This run uses the ASAP7 PDK with modified .lib files. The gates' delay, capacitance and power values were changed, so the results differ from those of the original ASAP7. The other PDK files (.lef, .gds, wire RC) are unchanged.

**src/rtl/ps2_host_tx.sv**
```systemverilog
// ps2_host_tx: open-drain PS/2 host-to-device byte transmitter with ACK check and watchdog.
// Optional PS2_TX_RETRY_EN: one silent retry of the same byte after a NACK or timeout.
module ps2_host_tx #(
    parameter int INHIBIT_CYCLES = 5000,
    parameter int TIMEOUT_CYCLES = 1000000
) (
    input  logic       i_clk,
    input  logic       i_rst_n,
    input  logic [7:0] i_data,
    input  logic       i_DV,
    output logic       o_busy,
    output logic       o_done,
    output logic       o_error,
    output logic       o_rx_inhibit,
    input  logic       i_ps2_clk,
    input  logic       i_ps2_data,
    output logic       o_ps2_clk_oe,
    output logic       o_ps2_data_oe
);
    localparam int MAXC = (INHIBIT_CYCLES > TIMEOUT_CYCLES) ? INHIBIT_CYCLES : TIMEOUT_CYCLES;
    localparam int CW = $clog2(MAXC + 1);
    localparam logic [CW-1:0] INH_LAST = CW'(INHIBIT_CYCLES - 1);
    localparam logic [CW-1:0] TO_LAST = CW'(TIMEOUT_CYCLES - 1);
    localparam logic [CW-1:0] CNT_MAX = {CW{1'b1}};
    typedef enum logic [2:0] {IDLE, INHIBIT, REQ, SHIFT, ACK, RELEASE} state_t;
    state_t state, state_n;
    logic [1:0] clk_sync, data_sync;
    logic clk_prev, fall;
    logic [9:0] shreg, shreg_n;
    logic [CW-1:0] cnt, cnt_n, wd, wd_n;
    logic [3:0] edges, edges_n;
    logic nack, nack_n;
    logic clk_oe_n, data_oe_n, busy_n, done_n, error_n;
    logic wd_on, timeout, finish, fail, can_retry;

    assign fall = clk_prev & ~clk_sync[1];
    assign o_rx_inhibit = o_busy;
    // The watchdog only runs once the clock line has been handed to the device.
    assign wd_on = (state == REQ && !o_ps2_clk_oe) || state == SHIFT || state == ACK;
    assign timeout = wd_on && wd == TO_LAST;
    assign finish = state == RELEASE && clk_sync[1] && data_sync[1];
    assign fail = timeout || (finish && nack);

`ifdef PS2_TX_RETRY_EN
    logic retried;
    always_ff @(posedge i_clk) begin
        if (!i_rst_n || state == IDLE)
            retried <= 1'b0;
        else if (fail)
            retried <= 1'b1;
    end
    assign can_retry = ~retried;
`else
    assign can_retry = 1'b0;
`endif

    always_comb begin
        state_n = state;
        shreg_n = shreg;
        cnt_n = cnt;
        wd_n = (wd_on && wd != CNT_MAX) ? wd + CW'(1) : wd;
        edges_n = edges;
        nack_n = nack;
        clk_oe_n = o_ps2_clk_oe;
        data_oe_n = o_ps2_data_oe;
        busy_n = o_busy;
        done_n = 1'b0;
        error_n = 1'b0;
        case (state)
            IDLE: begin
                busy_n = 1'b0;
                clk_oe_n = 1'b0;
                data_oe_n = 1'b0;
                // o_busy is still high on the o_done cycle, which blocks a same-cycle restart.
                if (i_DV && !o_busy) begin
                    shreg_n = {1'b1, ~^i_data, i_data};
                    cnt_n = '0;
                    nack_n = 1'b0;
                    busy_n = 1'b1;
                    clk_oe_n = 1'b1;
                    state_n = INHIBIT;
                end
            end
            INHIBIT: begin
                cnt_n = (cnt == CNT_MAX) ? cnt : cnt + CW'(1);
                if (cnt == INH_LAST) begin
                    data_oe_n = 1'b1;
                    state_n = REQ;
                end
            end
            REQ: begin
                if (o_ps2_clk_oe) begin
                    clk_oe_n = 1'b0;
                    wd_n = '0;
                end else if (fall) begin
                    data_oe_n = ~shreg[0];
                    edges_n = 4'd1;
                    state_n = SHIFT;
                end
            end
            SHIFT: begin
                if (fall) begin
                    data_oe_n = ~shreg[edges];
                    edges_n = edges + 4'd1;
                    state_n = (edges == 4'd9) ? ACK : SHIFT;
                end
            end
            ACK: begin
                if (fall) begin
                    nack_n = data_sync[1];
                    state_n = RELEASE;
                end
            end
            default: ;
        endcase
        if (timeout || finish) begin
            clk_oe_n = 1'b0;
            data_oe_n = 1'b0;
            if (fail && can_retry) begin
                cnt_n = '0;
                clk_oe_n = 1'b1;
                state_n = INHIBIT;
            end else begin
                done_n = 1'b1;
                error_n = fail;
                state_n = IDLE;
            end
        end
    end

    always_ff @(posedge i_clk) begin
        if (!i_rst_n) begin
            clk_sync <= 2'b11;
            data_sync <= 2'b11;
            clk_prev <= 1'b1;
            state <= IDLE;
            shreg <= '0;
            cnt <= '0;
            wd <= '0;
            edges <= '0;
            nack <= 1'b0;
            o_ps2_clk_oe <= 1'b0;
            o_ps2_data_oe <= 1'b0;
            o_busy <= 1'b0;
            o_done <= 1'b0;
            o_error <= 1'b0;
        end else begin
            clk_sync <= {clk_sync[0], i_ps2_clk};
            data_sync <= {data_sync[0], i_ps2_data};
            clk_prev <= clk_sync[1];
            state <= state_n;
            shreg <= shreg_n;
            cnt <= cnt_n;
            wd <= wd_n;
            edges <= edges_n;
            nack <= nack_n;
            o_ps2_clk_oe <= clk_oe_n;
            o_ps2_data_oe <= data_oe_n;
            o_busy <= busy_n;
            o_done <= done_n;
            o_error <= error_n;
        end
    end
endmodule

```
**config.mk**
```make
export PLATFORM = asap7
export DESIGN_NAME = ps2_host_tx
export DESIGN_NICKNAME = d
export VERILOG_FILES = /design/src/rtl/ps2_host_tx.sv
export SDC_FILE = /design/constraint.sdc
export NUM_CORES = 1
export LEC_CHECK = 0
export BUFFER_PORTS_ARGS = -buffer_cell BUFx2_ASAP7_75t_R
export CAP_MARGIN = 20
export CORE_ASPECT_RATIO = 0.5
export CORE_MARGIN = 1
export CORE_UTILIZATION = 30
export CORNER = TC
export DETAILED_ROUTE_END_ITERATION = 7
export GPL_ROUTABILITY_DRIVEN = 0
export PLACE_DENSITY = 0.55
export REMOVE_ABC_BUFFERS = 1
export SLEW_MARGIN = 10
export SYNTH_ARGS = -nofsm -noshare
export SYNTH_HDL_FRONTEND = slang
export SYNTH_SLANG_ARGS = --single-unit
export TC_NLDM_LIB_FILES = /design/modified/asap7sc7p5t_AO_RVT_TT_nldm_211120.lib /design/modified/asap7sc7p5t_INVBUF_RVT_TT_nldm_220122.lib /design/modified/asap7sc7p5t_OA_RVT_TT_nldm_211120.lib /design/modified/asap7sc7p5t_SIMPLE_RVT_TT_nldm_211120.lib /design/modified/asap7sc7p5t_SEQ_RVT_TT_nldm_220123.lib
export TNS_END_PERCENT = 50
```
**constraint.sdc**
```tcl
# times in ps, capacitances in fF
create_clock -name i_clk -period 518 [get_ports i_clk]
set_input_delay 103.6 -clock i_clk [delete_from_list [all_inputs] [get_ports i_clk]]
set_output_delay 103.6 -clock i_clk [all_outputs]
set_load 0.5 [all_outputs]
```
**asap7_excerpts/config.mk**
```make
# Some lines of asap7/config.mk
# The design's config.mk overrides what is set with ?=.
export DONT_USE_CELLS          = *x1p*_ASAP7* *xp*_ASAP7*
export DONT_USE_CELLS          += SDF* ICG*
export IO_PLACER_H             ?= M4
export IO_PLACER_V             ?= M5
export MIN_ROUTING_LAYER       ?= M2
export MIN_CLK_ROUTING_LAYER   ?= M4
export MAX_ROUTING_LAYER       ?= M7
```
**asap7_excerpts/tech.lef**
```lef
# Some lines of asap7/lef/asap7_tech_1x_201209.lef
LAYER M1
  TYPE ROUTING ;
  DIRECTION VERTICAL ;
  PITCH 0.036 ;
  WIDTH 0.018 ;
END M1
LAYER M2
  TYPE ROUTING ;
  DIRECTION HORIZONTAL ;
  WIDTH 0.018 ;
  PITCH 0.045 0.036 ;
END M2
LAYER M3
  TYPE ROUTING ;
  DIRECTION VERTICAL ;
  PITCH 0.036 ;
  WIDTH 0.018 ;
END M3
LAYER M4
  TYPE ROUTING ;
  DIRECTION HORIZONTAL ;
  PITCH 0.048 ;
  WIDTH 0.024 ;
END M4
LAYER M5
  TYPE ROUTING ;
  DIRECTION VERTICAL ;
  PITCH 0.048 ;
  WIDTH 0.024 ;
END M5
LAYER M6
  TYPE ROUTING ;
  DIRECTION HORIZONTAL ;
  PITCH 0.064 ;
  WIDTH 0.032 ;
END M6
LAYER M7
  TYPE ROUTING ;
  DIRECTION VERTICAL ;
  PITCH 0.064 ;
  WIDTH 0.032 ;
  TYPE ROUTING ;
  DIRECTION VERTICAL ;
END M7
# Some lines of asap7/lef/asap7sc7p5t_28_R_1x_220121a.lef
SITE asap7sc7p5t
  CLASS CORE ;
  SIZE 0.054 BY 0.270 ;
END asap7sc7p5t
```
**asap7_excerpts/setRC.tcl**
```tcl
# Some lines of asap7/setRC.tcl
# kohm/um and fF/um, for estimates until the routed wires are extracted.
set_layer_rc -layer M2 -resistance 4.62311E-02 -capacitance 1.84542E-01
set_layer_rc -layer M3 -resistance 3.63251E-02 -capacitance 1.53955E-01
set_layer_rc -layer M4 -resistance 2.03083E-02 -capacitance 1.89434E-01
set_layer_rc -layer M5 -resistance 1.93005E-02 -capacitance 1.71593E-01
set_layer_rc -layer M6 -resistance 1.18619E-02 -capacitance 1.76146E-01
set_layer_rc -layer M7 -resistance 1.25311E-02 -capacitance 1.47030E-01
set_wire_rc -signal -resistance 3.23151E-02 -capacitance 1.73323E-01
set_wire_rc -clock -resistance 5.13971E-02 -capacitance 1.44549E-01
```
**asap7_excerpts/modified/cells.lib**
```liberty
/* modified .lib: these are not the original PDK's values */
/* An excerpt, not the whole library; the values are the modified ones that the flow read. Cells:
   for some kinds of gate, the type with the most total area after synthesis. Some cells of the
   worst setup path after synthesis are included. Delay tables are given for some arcs of that path,
   cut to the rows and columns near its slews and loads. Of an arc's conditions, only those that set
   its delay on the path are kept. The other tables are samples, cut to their first index points.
   All files have the units and conditions of the first. Everything else is left out. */
/* /design/modified/asap7sc7p5t_AO_RVT_TT_nldm_211120.lib (modified) */
library (asap7sc7p5t_AO_RVT_TT_nldm_211120) {
  delay_model : table_lookup;
  capacitive_load_unit (1,ff);
  leakage_power_unit : "1pW";
  time_unit : "1ps";
  voltage_unit : "1V";
  input_threshold_pct_fall : 50;
  input_threshold_pct_rise : 50;
  nom_voltage : 0.7;
  output_threshold_pct_fall : 50;
  output_threshold_pct_rise : 50;
  slew_lower_threshold_pct_fall : 10;
  slew_lower_threshold_pct_rise : 10;
  slew_upper_threshold_pct_fall : 90;
  slew_upper_threshold_pct_rise : 90;
  lu_table_template (delay_template_7x7_x1) {
    variable_1 : input_net_transition;
    variable_2 : total_output_net_capacitance;
  }
  cell (AO21x2_ASAP7_75t_R) {
    area : 0.10206;
    pin (Y) {
      direction : output;
      function : "(A1 * A2) + (B)";
      max_capacitance : 92.16;
      timing () {
        related_pin : "A2";
        timing_sense : positive_unate;
        timing_type : combinational;
        cell_fall (delay_template_7x7_x1) {
          index_1 ("20, 40, 80");
          index_2 ("1.44, 2.88, 5.76, 11.52");
          values ( \
            "27.7226, 31.1471, 36.8078, 46.7959", \
            "33.6116, 37.024, 42.6649, 52.6786", \
            "42.172, 45.8263, 51.7157, 61.9255" \
          );
        }
      }
    }
    pin (A1) {
      direction : input;
      capacitance : 0.567466;
    }
    pin (A2) {
      direction : input;
      capacitance : 0.583236;
    }
    pin (B) {
      direction : input;
      capacitance : 0.583895;
    }
  }
  cell (AOI211x1_ASAP7_75t_R) {
    area : 0.17496;
    leakage_power () {
      value : 55.7187;
    }
    pin (Y) {
      direction : output;
      function : "(!A1 * !B * !C) + (!A2 * !B * !C)";
      max_capacitance : 46.08;
    }
    pin (A1) {
      direction : input;
      capacitance : 0.837779;
    }
    pin (A2) {
      direction : input;
      capacitance : 0.923159;
    }
    pin (B) {
      direction : input;
      capacitance : 0.898285;
    }
    pin (C) {
      direction : input;
      capacitance : 0.983474;
    }
  }
}
/* /design/modified/asap7sc7p5t_INVBUF_RVT_TT_nldm_220122.lib (modified) */
library (asap7sc7p5t_INVBUF_RVT_TT_nldm_211120) {
  lu_table_template (delay_template_7x7_x1) {
    variable_1 : input_net_transition;
    variable_2 : total_output_net_capacitance;
  }
  cell (BUFx2_ASAP7_75t_R) {
    area : 0.0729;
    leakage_power () {
      value : 106.412;
    }
    pin (Y) {
      direction : output;
      function : "A";
      max_capacitance : 92.16;
    }
    pin (A) {
      direction : input;
      capacitance : 0.758676;
    }
  }
  cell (BUFx6f_ASAP7_75t_R) {
    area : 0.1458;
    pin (Y) {
      direction : output;
      function : "A";
      max_capacitance : 184.32;
      timing () {
        related_pin : "A";
        timing_sense : positive_unate;
        timing_type : combinational;
        cell_fall (delay_template_7x7_x1) {
          index_1 ("10, 20, 40");
          index_2 ("5.76, 11.52");
          values ( \
            "21.7305, 25.8369", \
            "25.592, 29.6989", \
            "32.2665, 36.5161" \
          );
        }
      }
    }
    pin (A) {
      direction : input;
      capacitance : 1.70808;
    }
  }
  cell (INVx1_ASAP7_75t_R) {
    area : 0.04374;
    leakage_power () {
      value : 24.5562;
    }
    pin (Y) {
      direction : output;
      function : "!A";
      max_capacitance : 46.08;
    }
    pin (A) {
      direction : input;
      capacitance : 0.867899;
    }
  }
  cell (INVx4_ASAP7_75t_R) {
    area : 0.08748;
    pin (Y) {
      direction : output;
      function : "!A";
      max_capacitance : 184.32;
      timing () {
        related_pin : "A";
        timing_sense : negative_unate;
        timing_type : combinational;
        cell_rise (delay_template_7x7_x1) {
          index_1 ("80, 160");
          index_2 ("5.76, 11.52");
          values ( \
            "40.7035, 56.971", \
            "55.4203, 78.0624" \
          );
        }
      }
    }
    pin (A) {
      direction : input;
      capacitance : 3.27103;
    }
  }
}
/* /design/modified/asap7sc7p5t_OA_RVT_TT_nldm_211120.lib (modified) */
library (asap7sc7p5t_OA_RVT_TT_nldm_211120) {
  lu_table_template (delay_template_7x7_x1) {
    variable_1 : input_net_transition;
    variable_2 : total_output_net_capacitance;
  }
  power_lut_template (power_template_7x7_x1) {
    variable_1 : input_transition_time;
    variable_2 : total_output_net_capacitance;
  }
  cell (OA211x2_ASAP7_75t_R) {
    area : 0.11664;
    leakage_power () {
      value : 112.497;
    }
    pin (Y) {
      direction : output;
      function : "(A1 * B * C) + (A2 * B * C)";
      max_capacitance : 92.16;
      internal_power () {
        related_pin : "C";
        when : "(!A1 * A2 * B)";
        rise_power (power_template_7x7_x1) {
          index_1 ("5, 10");
          index_2 ("1.44, 2.88");
          values ( \
            "0.240835, 0.248746", \
            "0.238313, 0.246402" \
          );
        }
      }
    }
    pin (A1) {
      direction : input;
      capacitance : 0.68821;
    }
    pin (A2) {
      direction : input;
      capacitance : 0.72884;
    }
    pin (B) {
      direction : input;
      capacitance : 0.555275;
    }
    pin (C) {
      direction : input;
      capacitance : 0.57028;
    }
  }
  cell (OAI21x1_ASAP7_75t_R) {
    area : 0.11664;
    pin (Y) {
      direction : output;
      function : "(!A1 * !A2) + (!B)";
      max_capacitance : 46.08;
      timing () {
        related_pin : "B";
        timing_sense : negative_unate;
        timing_type : combinational;
        when : "(!A1 * A2)";
        cell_rise (delay_template_7x7_x1) {
          index_1 ("10, 20, 40");
          index_2 ("0.72, 1.44, 2.88");
          values ( \
            "8.05868, 9.77889, 12.8697", \
            "10.664, 13.0131, 16.8416", \
            "14.1857, 17.5323, 22.8054" \
          );
        }
      }
    }
    pin (A1) {
      direction : input;
      capacitance : 1.56848;
    }
    pin (A2) {
      direction : input;
      capacitance : 1.34302;
    }
    pin (B) {
      direction : input;
      capacitance : 1.76347;
    }
  }
}
/* /design/modified/asap7sc7p5t_SIMPLE_RVT_TT_nldm_211120.lib (modified) */
library (asap7sc7p5t_SIMPLE_RVT_TT_nldm_211120) {
  lu_table_template (delay_template_7x7_x1) {
    variable_1 : input_net_transition;
    variable_2 : total_output_net_capacitance;
  }
  power_lut_template (power_template_7x7_x1) {
    variable_1 : input_transition_time;
    variable_2 : total_output_net_capacitance;
  }
  cell (AND2x2_ASAP7_75t_R) {
    area : 0.08748;
    leakage_power () {
      value : 67.4037;
    }
    pin (Y) {
      direction : output;
      function : "(A * B)";
      max_capacitance : 92.16;
    }
    pin (A) {
      direction : input;
      capacitance : 0.628324;
    }
    pin (B) {
      direction : input;
      capacitance : 0.684219;
    }
  }
  cell (AND3x4_ASAP7_75t_R) {
    area : 0.20412;
    pin (Y) {
      direction : output;
      function : "(A * B * C)";
      max_capacitance : 184.32;
      timing () {
        related_pin : "A";
        timing_sense : positive_unate;
        timing_type : combinational;
        cell_rise (delay_template_7x7_x1) {
          index_1 ("40, 80");
          index_2 ("2.88, 5.76");
          values ( \
            "53.8692, 60.2249", \
            "65.2719, 71.8317" \
          );
        }
      }
    }
    pin (A) {
      direction : input;
      capacitance : 1.29338;
    }
    pin (B) {
      direction : input;
      capacitance : 1.2387;
    }
    pin (C) {
      direction : input;
      capacitance : 1.28023;
    }
  }
  cell (NAND2x1_ASAP7_75t_R) {
    area : 0.08748;
    leakage_power () {
      value : 72.076;
    }
    pin (Y) {
      direction : output;
      function : "(!A) + (!B)";
      max_capacitance : 46.08;
      timing () {
        related_pin : "A";
        timing_sense : negative_unate;
        timing_type : combinational;
        cell_rise (delay_template_7x7_x1) {
          index_1 ("5, 10, 20");
          index_2 ("0.72, 1.44, 2.88");
          values ( \
            "15.6694, 20.1454, 28.8754", \
            "18.2597, 22.8825, 31.5835", \
            "23.7836, 28.3193, 37.128" \
          );
        }
      }
    }
    pin (A) {
      direction : input;
      capacitance : 1.23773;
    }
    pin (B) {
      direction : input;
      capacitance : 1.23791;
    }
  }
  cell (NOR2x1_ASAP7_75t_R) {
    area : 0.08748;
    leakage_power () {
      value : 44.3139;
    }
    pin (Y) {
      direction : output;
      function : "(!A * !B)";
      max_capacitance : 46.08;
      timing () {
        related_pin : "A";
        timing_sense : negative_unate;
        timing_type : combinational;
        cell_rise (delay_template_7x7_x1) {
          index_1 ("5, 10, 20");
          index_2 ("0.72, 1.44");
          values ( \
            "9.4011, 12.243", \
            "10.9242, 13.7885", \
            "13.3423, 16.5296" \
          );
        }
      }
    }
    pin (A) {
      direction : input;
      capacitance : 1.08147;
    }
    pin (B) {
      direction : input;
      capacitance : 1.09855;
    }
  }
  cell (OR3x1_ASAP7_75t_R) {
    area : 0.08748;
    leakage_power () {
      value : 63.2234;
    }
    pin (Y) {
      direction : output;
      function : "(A) + (B) + (C)";
      max_capacitance : 46.08;
    }
    pin (A) {
      direction : input;
      capacitance : 0.727556;
    }
    pin (B) {
      direction : input;
      capacitance : 0.680266;
    }
    pin (C) {
      direction : input;
      capacitance : 0.680618;
    }
  }
  cell (OR5x1_ASAP7_75t_R) {
    area : 0.11664;
    pin (Y) {
      direction : output;
      function : "(A) + (B) + (C) + (D) + (E)";
      max_capacitance : 46.08;
      timing () {
        related_pin : "D";
        timing_sense : positive_unate;
        timing_type : combinational;
        cell_fall (delay_template_7x7_x1) {
          index_1 ("10, 20");
          index_2 ("1.44, 2.88");
          values ( \
            "51.377, 58.776", \
            "53.4201, 60.8445" \
          );
        }
      }
    }
    pin (A) {
      direction : input;
      capacitance : 0.635493;
    }
    pin (B) {
      direction : input;
      capacitance : 0.57769;
    }
    pin (C) {
      direction : input;
      capacitance : 0.575647;
    }
    pin (D) {
      direction : input;
      capacitance : 0.576422;
    }
    pin (E) {
      direction : input;
      capacitance : 0.622311;
    }
  }
  cell (XNOR2x2_ASAP7_75t_R) {
    area : 0.16038;
    leakage_power () {
      value : 122.999;
    }
    pin (Y) {
      direction : output;
      function : "(A * B) + (!A * !B)";
      max_capacitance : 92.16;
      timing () {
        related_pin : "A";
        timing_sense : positive_unate;
        timing_type : combinational;
        when : "B";
        cell_rise (delay_template_7x7_x1) {
          index_1 ("5, 10");
          index_2 ("1.44, 2.88, 5.76");
          values ( \
            "19.4394, 22.72, 28.354", \
            "20.4643, 23.7446, 29.3796" \
          );
        }
      }
      internal_power () {
        related_pin : "B";
        when : "!A";
        rise_power (power_template_7x7_x1) {
          index_1 ("5, 10, 20");
          index_2 ("1.44, 2.88, 5.76");
          values ( \
            "0.656186, 0.666689, 0.67701", \
            "0.650881, 0.660948, 0.670891", \
            "0.643069, 0.653136, 0.663644" \
          );
        }
      }
    }
    pin (A) {
      direction : input;
      capacitance : 1.02129;
    }
    pin (B) {
      direction : input;
      capacitance : 0.987365;
    }
  }
}
/* /design/modified/asap7sc7p5t_SEQ_RVT_TT_nldm_220123.lib (modified) */
library (asap7sc7p5t_SEQ_RVT_TT_nldm_220123) {
  lu_table_template (delay_template_7x7) {
    variable_1 : input_net_transition;
    variable_2 : total_output_net_capacitance;
  }
  power_lut_template (passive_power_template_7x1) {
    variable_1 : input_transition_time;
  }
  cell (DFFHQNx1_ASAP7_75t_R) {
    area : 0.2916;
    leakage_power () {
      value : 87.3001;
    }
    pin (QN) {
      direction : output;
      function : "IQN";
      max_capacitance : 46.08;
      timing () {
        related_pin : "CLK";
        timing_sense : non_unate;
        timing_type : rising_edge;
        cell_fall (delay_template_7x7) {
          index_1 ("5, 10");
          index_2 ("5.76, 11.52");
          values ( \
            "84.9317, 109.483", \
            "87.0007, 111.546" \
          );
        }
      }
    }
    pin (CLK) {
      direction : input;
      capacitance : 0.507968;
      internal_power () {
        when : "(!D * !QN)";
        fall_power (passive_power_template_7x1) {
          index_1 ("5, 10, 20");
          values ( \
            "0.545145, 0.541885, 0.536281" \
          );
        }
      }
    }
    pin (D) {
      direction : input;
      capacitance : 0.59794;
    }
    ff (IQN,IQNN) {
      clocked_on : "CLK";
      next_state : "!D";
    }
  }
}
```
Results with the modified .lib:
Yosys cells after proc, flatten, opt, wreduce, memory -nomap -nowiden
Cells that the tools add are included.
{"block": "classes", "addsub": 3, "order_cmp": 1, "eq_ne": 17, "n_mux": 31, "bitwise_logic": 5, "reduce_logical": 29}
{"cell": "$mux 20", "count": 5}
{"cell": "$add 20x1->20 const B", "count": 2}
{"cell": "$eq 20x20->1 const B", "count": 2}
{"cell": "$pmux 20 s2", "count": 1}
{"cell": "$mux 3", "count": 7}
{"cell": "$eq 20x13->1 const B", "count": 1}
{"cell": "$ne 20x20->1 const B", "count": 1}
{"cell": "$pmux 3 s5", "count": 1}
{"cell": "$ne 2x2->1 const B", "count": 7}
{"cell": "$mux 4", "count": 3}
{"cell": "$mux 1", "count": 9}
{"cell": "$pmux 4 s2", "count": 1}
{"cell": "$reduce_bool 2->1", "count": 4}
{"cell": "$reduce_xnor 8->1", "count": 1}
{"cell": "$logic_and 1x1->1", "count": 7}
{"cell": "$reduce_and 7->1", "count": 1}
{"cell": "$eq 3x2->1 const B", "count": 2}
{"cell": "$eq 3x3->1 const B", "count": 2}
{"cell": "$reduce_and 3->1", "count": 2}
{"cell": "$lt 4x5->1 const B", "count": 1}
{"cell": "$reduce_and 5->1", "count": 1}
{"cell": "$reduce_bool 5->1", "count": 1}
{"cell": "$add 4x1->4 const B", "count": 1}
{"cell": "$bmux 1 s4", "count": 1}
{"cell": "other kinds (13)", "count": 22}
{"block": "totals", "elab_cells": 100, "inputBits": 13, "output_inout_bits": 6, "ff_bits": 68}

Depth between registers and ports, before layout
{"block": "logic_depth", "ltp_word": 8, "depth_mapped": 8, "ltp_nobuf": 6}

Least setup slack after synthesis
OpenSTA, ideal clock, no wires.
{"block": "synth_path", "path_kind": "reg-to-reg", "startpoint": "register state[0]", "endpoint": "register cnt[19]", "path_buffers": 1, "required_ps": 493.8, "setup_ps": 24.2, "arrival_time_ps": 354.2, "setup_slack_ps": 139.6, "stages_incl_launch_ff": 8, "path_cell_list": "DFFHQNx1 INVx4 AND3x4 OAI21x1 AO21x2 BUFx6f OR5x1 OAI21x1"}
{"block": "synth_between", "elab_chain_len": 3}
{"element": "start, declared", "line_no": "26", "text": "state_t state, state_n;"}
{"element": "start signal, assigned", "line_no": "151", "text": "state <= state_n;"}
{"element": "$eq 3x1->1 or $logic_not 3->1 (tied branches)", "line_no": "69", "text": "case (state)"}
{"element": "$ne 2x2->1 (no source line) or $reduce_bool 2->1 (tied branches)"}
{"element": "$reduce_and 3->1 (no source line)"}
{"element": "end signal, assigned", "line_no": "153", "text": "cnt <= cnt_n;"}
{"element": "end, declared", "line_no": "30", "text": "logic [CW-1:0] cnt, cnt_n, wd, wd_n;"}
Parallel ways exist; a longest one is shown, timed or not.
A chain may end at the register's enable or synchronous reset.

Worst setup path after layout
{"block": "layout_path", "startpoint": "register state[1]", "endpoint": "register wd[17]"}
{"block": "layout_between", "elab_chain_len": 8}
{"element": "$eq 3x2->1", "line_no": "39, 69"}
{"element": "$logic_and 1x1->1", "line_no": "39", "text": "assign wd_on = (state == REQ && !o_ps2_clk_oe) || state == SHIFT || state == ACK;"}
{"element": "$logic_or 1x1->1 (2 in series)", "line_no": "39"}
{"element": "$logic_and 1x1->1", "line_no": "61", "text": "wd_n = (wd_on && wd != CNT_MAX) ? wd + CW'(1) : wd;"}
{"element": "$mux 20", "line_no": "61"}
{"element": "$mux 20", "line_no": "92", "text": "if (o_ps2_clk_oe) begin"}
{"element": "$mux 20 (*)", "line_no": "69"}
{"element": "end signal, assigned", "line_no": "154", "text": "wd <= wd_n;"}
{"element": "end, declared", "line_no": "30"}
Mark *: on every way between the ends. The rest lies on a longest branch, timed or not.

Cells and area after synthesis, for the excerpt's cell types
{"lib_cell": "DFFHQNx1", "count": 68, "area_um2": 19.829}
{"lib_cell": "OA211x2", "count": 26, "area_um2": 3.033}
{"lib_cell": "XNOR2x2", "count": 14, "area_um2": 2.245}
{"lib_cell": "OR3x1", "count": 25, "area_um2": 2.187}
{"lib_cell": "OAI21x1", "count": 18, "area_um2": 2.100}
{"lib_cell": "NAND2x1", "count": 23, "area_um2": 2.012}
{"lib_cell": "AND2x2", "count": 21, "area_um2": 1.837}
{"lib_cell": "INVx1", "count": 33, "area_um2": 1.443}
{"lib_cell": "AOI211x1", "count": 7, "area_um2": 1.225}
{"lib_cell": "NOR2x1", "count": 10, "area_um2": 0.875}
{"lib_cell": "BUFx2", "count": 8, "area_um2": 0.583}
{"lib_cell": "BUFx6f", "count": 4, "area_um2": 0.583}
{"lib_cell": "OR5x1", "count": 5, "area_um2": 0.583}
{"lib_cell": "AND3x4", "count": 1, "area_um2": 0.204}
{"lib_cell": "AO21x2", "count": 2, "area_um2": 0.204}
{"lib_cell": "INVx4", "count": 1, "area_um2": 0.087}
{"lib_cell": "types not in the excerpt (25)", "count": 116, "area_um2": 12.539}
{"lib_cell": "total", "count": 382, "area_um2": 51.569}

Cell delays on the worst setup path before layout
OpenSTA, ideal clock, no wires.
{"block": "synth_path_start", "path_kind": "reg-to-reg", "launch_clock_arrival_ps": 0.0}
{"lib_cell": "DFFHQNx1", "arc": "CLK->QN", "edge_in_out": "rise->fall", "input_transition_ps": 0.0, "load_cap_fF": 8.21, "arc_delay_ps": 93.3, "out_arrival_ps": 93.3}
{"lib_cell": "INVx4", "arc": "A->Y", "edge_in_out": "fall->rise", "input_transition_ps": 81.3, "load_cap_fF": 7.00, "arc_delay_ps": 44.5, "out_arrival_ps": 137.8}
{"lib_cell": "AND3x4", "arc": "A->Y", "edge_in_out": "rise->rise", "input_transition_ps": 52.0, "load_cap_fF": 3.52, "arc_delay_ps": 58.7, "out_arrival_ps": 196.5}
{"lib_cell": "OAI21x1", "arc": "B->Y", "edge_in_out": "rise->fall", "input_transition_ps": 26.0, "load_cap_fF": 4.70, "arc_delay_ps": 28.1, "out_arrival_ps": 224.6}
{"lib_cell": "AO21x2", "arc": "A2->Y", "edge_in_out": "fall->fall", "input_transition_ps": 38.4, "load_cap_fF": 3.02, "arc_delay_ps": 36.8, "out_arrival_ps": 261.4}
{"lib_cell": "BUFx6f", "arc": "A->Y", "edge_in_out": "fall->fall", "input_transition_ps": 16.9, "load_cap_fF": 9.66, "arc_delay_ps": 27.2, "out_arrival_ps": 288.6}
{"lib_cell": "OR5x1", "arc": "D->Y", "edge_in_out": "fall->fall", "input_transition_ps": 17.1, "load_cap_fF": 1.76, "arc_delay_ps": 54.5, "out_arrival_ps": 343.1}
{"lib_cell": "OAI21x1", "arc": "B->Y", "edge_in_out": "fall->rise", "input_transition_ps": 24.9, "load_cap_fF": 0.60, "arc_delay_ps": 11.1, "out_arrival_ps": 354.2}
{"block": "synth_path_end", "arrival_time_ps": 354.2, "required_ps": 493.8, "setup_slack_ps": 139.6}

Results with the modified .lib:
==> results.cfg <==
[layout]
area_delta_synth_final_pct = 7.83
drive_gt1_frac = 0.386
final_core_util = 0.328
nets = 412
antenna_cells = 0

[timing]
hold_violations = 0
finalMaxSlewViolations = 0
rsz0062_at_grt = no
slew_headroom = 0.470
worst_pin_slew_ps = 170
max_freq_ghz = 2.34
tns_ps = 0
fin_crit_sh = 0.825
final-setup-viol-count = 0
fin_worst_skew_ps = 6.44
period_needed_ps = 427

[clocking]
hold_buffers = 0
clock_latency_ps = 75
clkSlewWorstSetupHoldPaths_ps = 25
postCtsSetupBuffers = 0
cts_buffer_depth = 2
cts_tree = built
cts_sinks = 68
cts_root_buffer = BUFx4
cts_buffers = 9
htree_levels = 3
cts_resized = 0

[place]
dpl.hpwl_um = 593
io_buffers = 18

[power]
p_seq_frac = 0.399
vdd_drop_max_uv = 1930
p_clk_frac = 0.271
p_leak_nw = 27.5
power_density_nw_per_um2 = 8490
p_switching_w = 0.000153
internal_power_w = 0.000319
combPwrFrac = 0.329
swShare = 0.324

[yosys]
synthAdderAreaFrac = 0
synth_compound_area_frac = 0.189
synthesis.area_um2 = 51.6
ys.warnings.count = 1
synth-main-ff-cell = DFFHQNx1
yosysSeqAreaShare = 0.385
synth_comb_area_leader = simple AND/OR/NAND/NOR gates
synth_top_area_share = 0.385
yosys.area.top_type = DFFHQNx1
ys_async_sr_fraction = 0
yosys-top-cells-area = DFFHQNx1 38%, OA211x2 5.9%, XNOR2x2 4.4%
syn_area_per_cell_um2 = 0.135
synth_xor_area_frac = 0.0622
synthSimpleGateAreaFrac = 0.302
ys_seq_elements = 68
synth_cell_type_count = 41
syn_inst = 382

[detailed_routing]
viasPerCell = 6.87
dr.pass1.iters = 3
vias = 3241
routedWlPerCell_um = 1.76
ant_nets = 0
drt-total-wl_um = 833
drt-initial-drc-count = 63
drc_errors = 0

[setup_path]
cp_max_fo = 17
setup.worst_path.end_class = flip-flop
required_ps = 573
cpPeakStageDelay_ps = 135
critPathArrivalTime_ps = 482
setup.worst_path.start_class = flip-flop
cp_slowest_cell = DFFHQNx1
crit_family = flip-flops
critPathKind = flip-flop to flip-flop
worst-path-buf-inv = 2
crit_chain = INVx3 > NAND2x1 > OR3x1 > AND2x4 > INVx1 > AOI211x1

[grt]
grt_pass1_vias = 3118
grt_max_degree = 23
grt_pass1_wl_um = 1420
track_usage = 0.0468
overflow = 0

[floorplanning]
ioPinCount = 19
dieArea_um2 = 232
rows = 34
initial_utilization = 0.304
dieHeight_um = 11.3
core_um2 = 170
die_x_um = 20.5

[run_status]
status = finished, final reports clean

[hold_path]
hold_class = input port to flip-flop

[job]
max_cap_viol_count = 0
## layout by cell type, fill, tap and decap left out, drive strengths merged
master / n
AND2: 23
AND3: 20
AND4: 4
AND5: 5
AO21: 15
AO211: 1
AO221: 1
AO31: 1
AO32: 2
AOI21: 4
AOI211: 7
BUF: 38
DFFHQN: 68
INV: 37
NAND2: 24
NAND3: 4
NOR2: 11
OA21: 7
OA211: 26
OAI21: 18
OR2: 24
OR3: 25
OR4: 14
OR5: 5
XNOR2: 14
XOR2: 6
## registers in the layout (all words and copies together), names as in the netlist, 2 cells and up
name and cells:
cnt 20, wd 20, shreg 10, edges 4
state 3, clk_sync 2, data_sync 2
## layout make-up
cell class	count	area (µm²)
Multi-Input combinational cell	261	28.5
Inverter	37	1.72
Fill cell	798	114
Tap cell	68	1.98
Clock buffer	16	1.91
Sequential cell	68	19.8
Timing Repair Buffer	22	1.66
## stage by stage
step	total power, W	worst slack [ps]	hold WS, ps	cells	area (µm²)
after global placement	0.000351	87.5	61.6	456	53.7
after floorplan	0.000328	56.7	60.3	366	50.1
after CTS	0.000475	94.8	46.8	472	55.6
final	0.000472	90.8	48.6	472	55.6
after global routing	0.000488	74.1	43.2	472	55.6
after detailed placement	0.000351	83.5	61.9	456	53.7
## kinds of logic (layout without fill, tap and decap cells)
group	count (synthesis)	count (layout)
buffers and inverters	53	75
AND/OR/NAND/NOR	159	159
XOR/XNOR	20	20
AO/OA/AOI/OAI	82	82
flip-flops	68	68
## final timing paths
path,start,endpoint,slack (ps),cells after the start
worst max register to register,state[1]$_SDFFE_PP0P_,wd[17]$_SDFF_PN0_,91,6
worst max-delay path,state[1]$_SDFFE_PP0P_,wd[17]$_SDFF_PN0_,91,6
worst min register to register,clk_sync[0]$_SDFF_PN1_,clk_sync[1]$_SDFF_PN1_,61,1
worst min-delay path,i_ps2_data,data_sync[0]$_SDFF_PN1_,49,2
## Yosys cell counts (2+ instances only)
cell	n
DFFHQNx1	68
INVx1	33
OA211x2	26
OR3x1	25
NAND2x1	23
OR2x2	23
AND2x2	21
OAI21x1	18
AND3x1	15
XNOR2x2	14
AO21x1	13
OR4x1	13
NOR2x1	10
BUFx2	8
AOI211x1	7
OA21x2	7
XOR2x2	6
OR5x1	5
AND3x2	4
AND4x1	4
AND5x1	4
AOI21x1	4
BUFx3	4
BUFx6f	4
NAND3x1	3
AND2x4	2
AO21x2	2
AO32x1	2
INVx2	2
## per-layer routing
metal / GRT usage / vias to the layer above / routed length (µm)
M2: 0.108 / 1765 / 384
M6: 0 / 0 / 0
M5: 0.0144 / 0 / 27
M7: 0 / - / 0
M3: 0.0890 / 75 / 389
M1: - / 1367 / -
M4: 0.0171 / 34 / 31
## power groups by stage
stage	clock network [W]	logic [W]	registers [W]
after floorplan	0	0.000132	0.000196
after detailed placement	0	0.000156	0.000195
after global placement	0	0.000155	0.000195
final	0.000128	0.000155	0.000189
after CTS	0.000131	0.000156	0.000189
after global routing	0.000136	0.000162	0.000190
(Power assumes the default switching activity.)
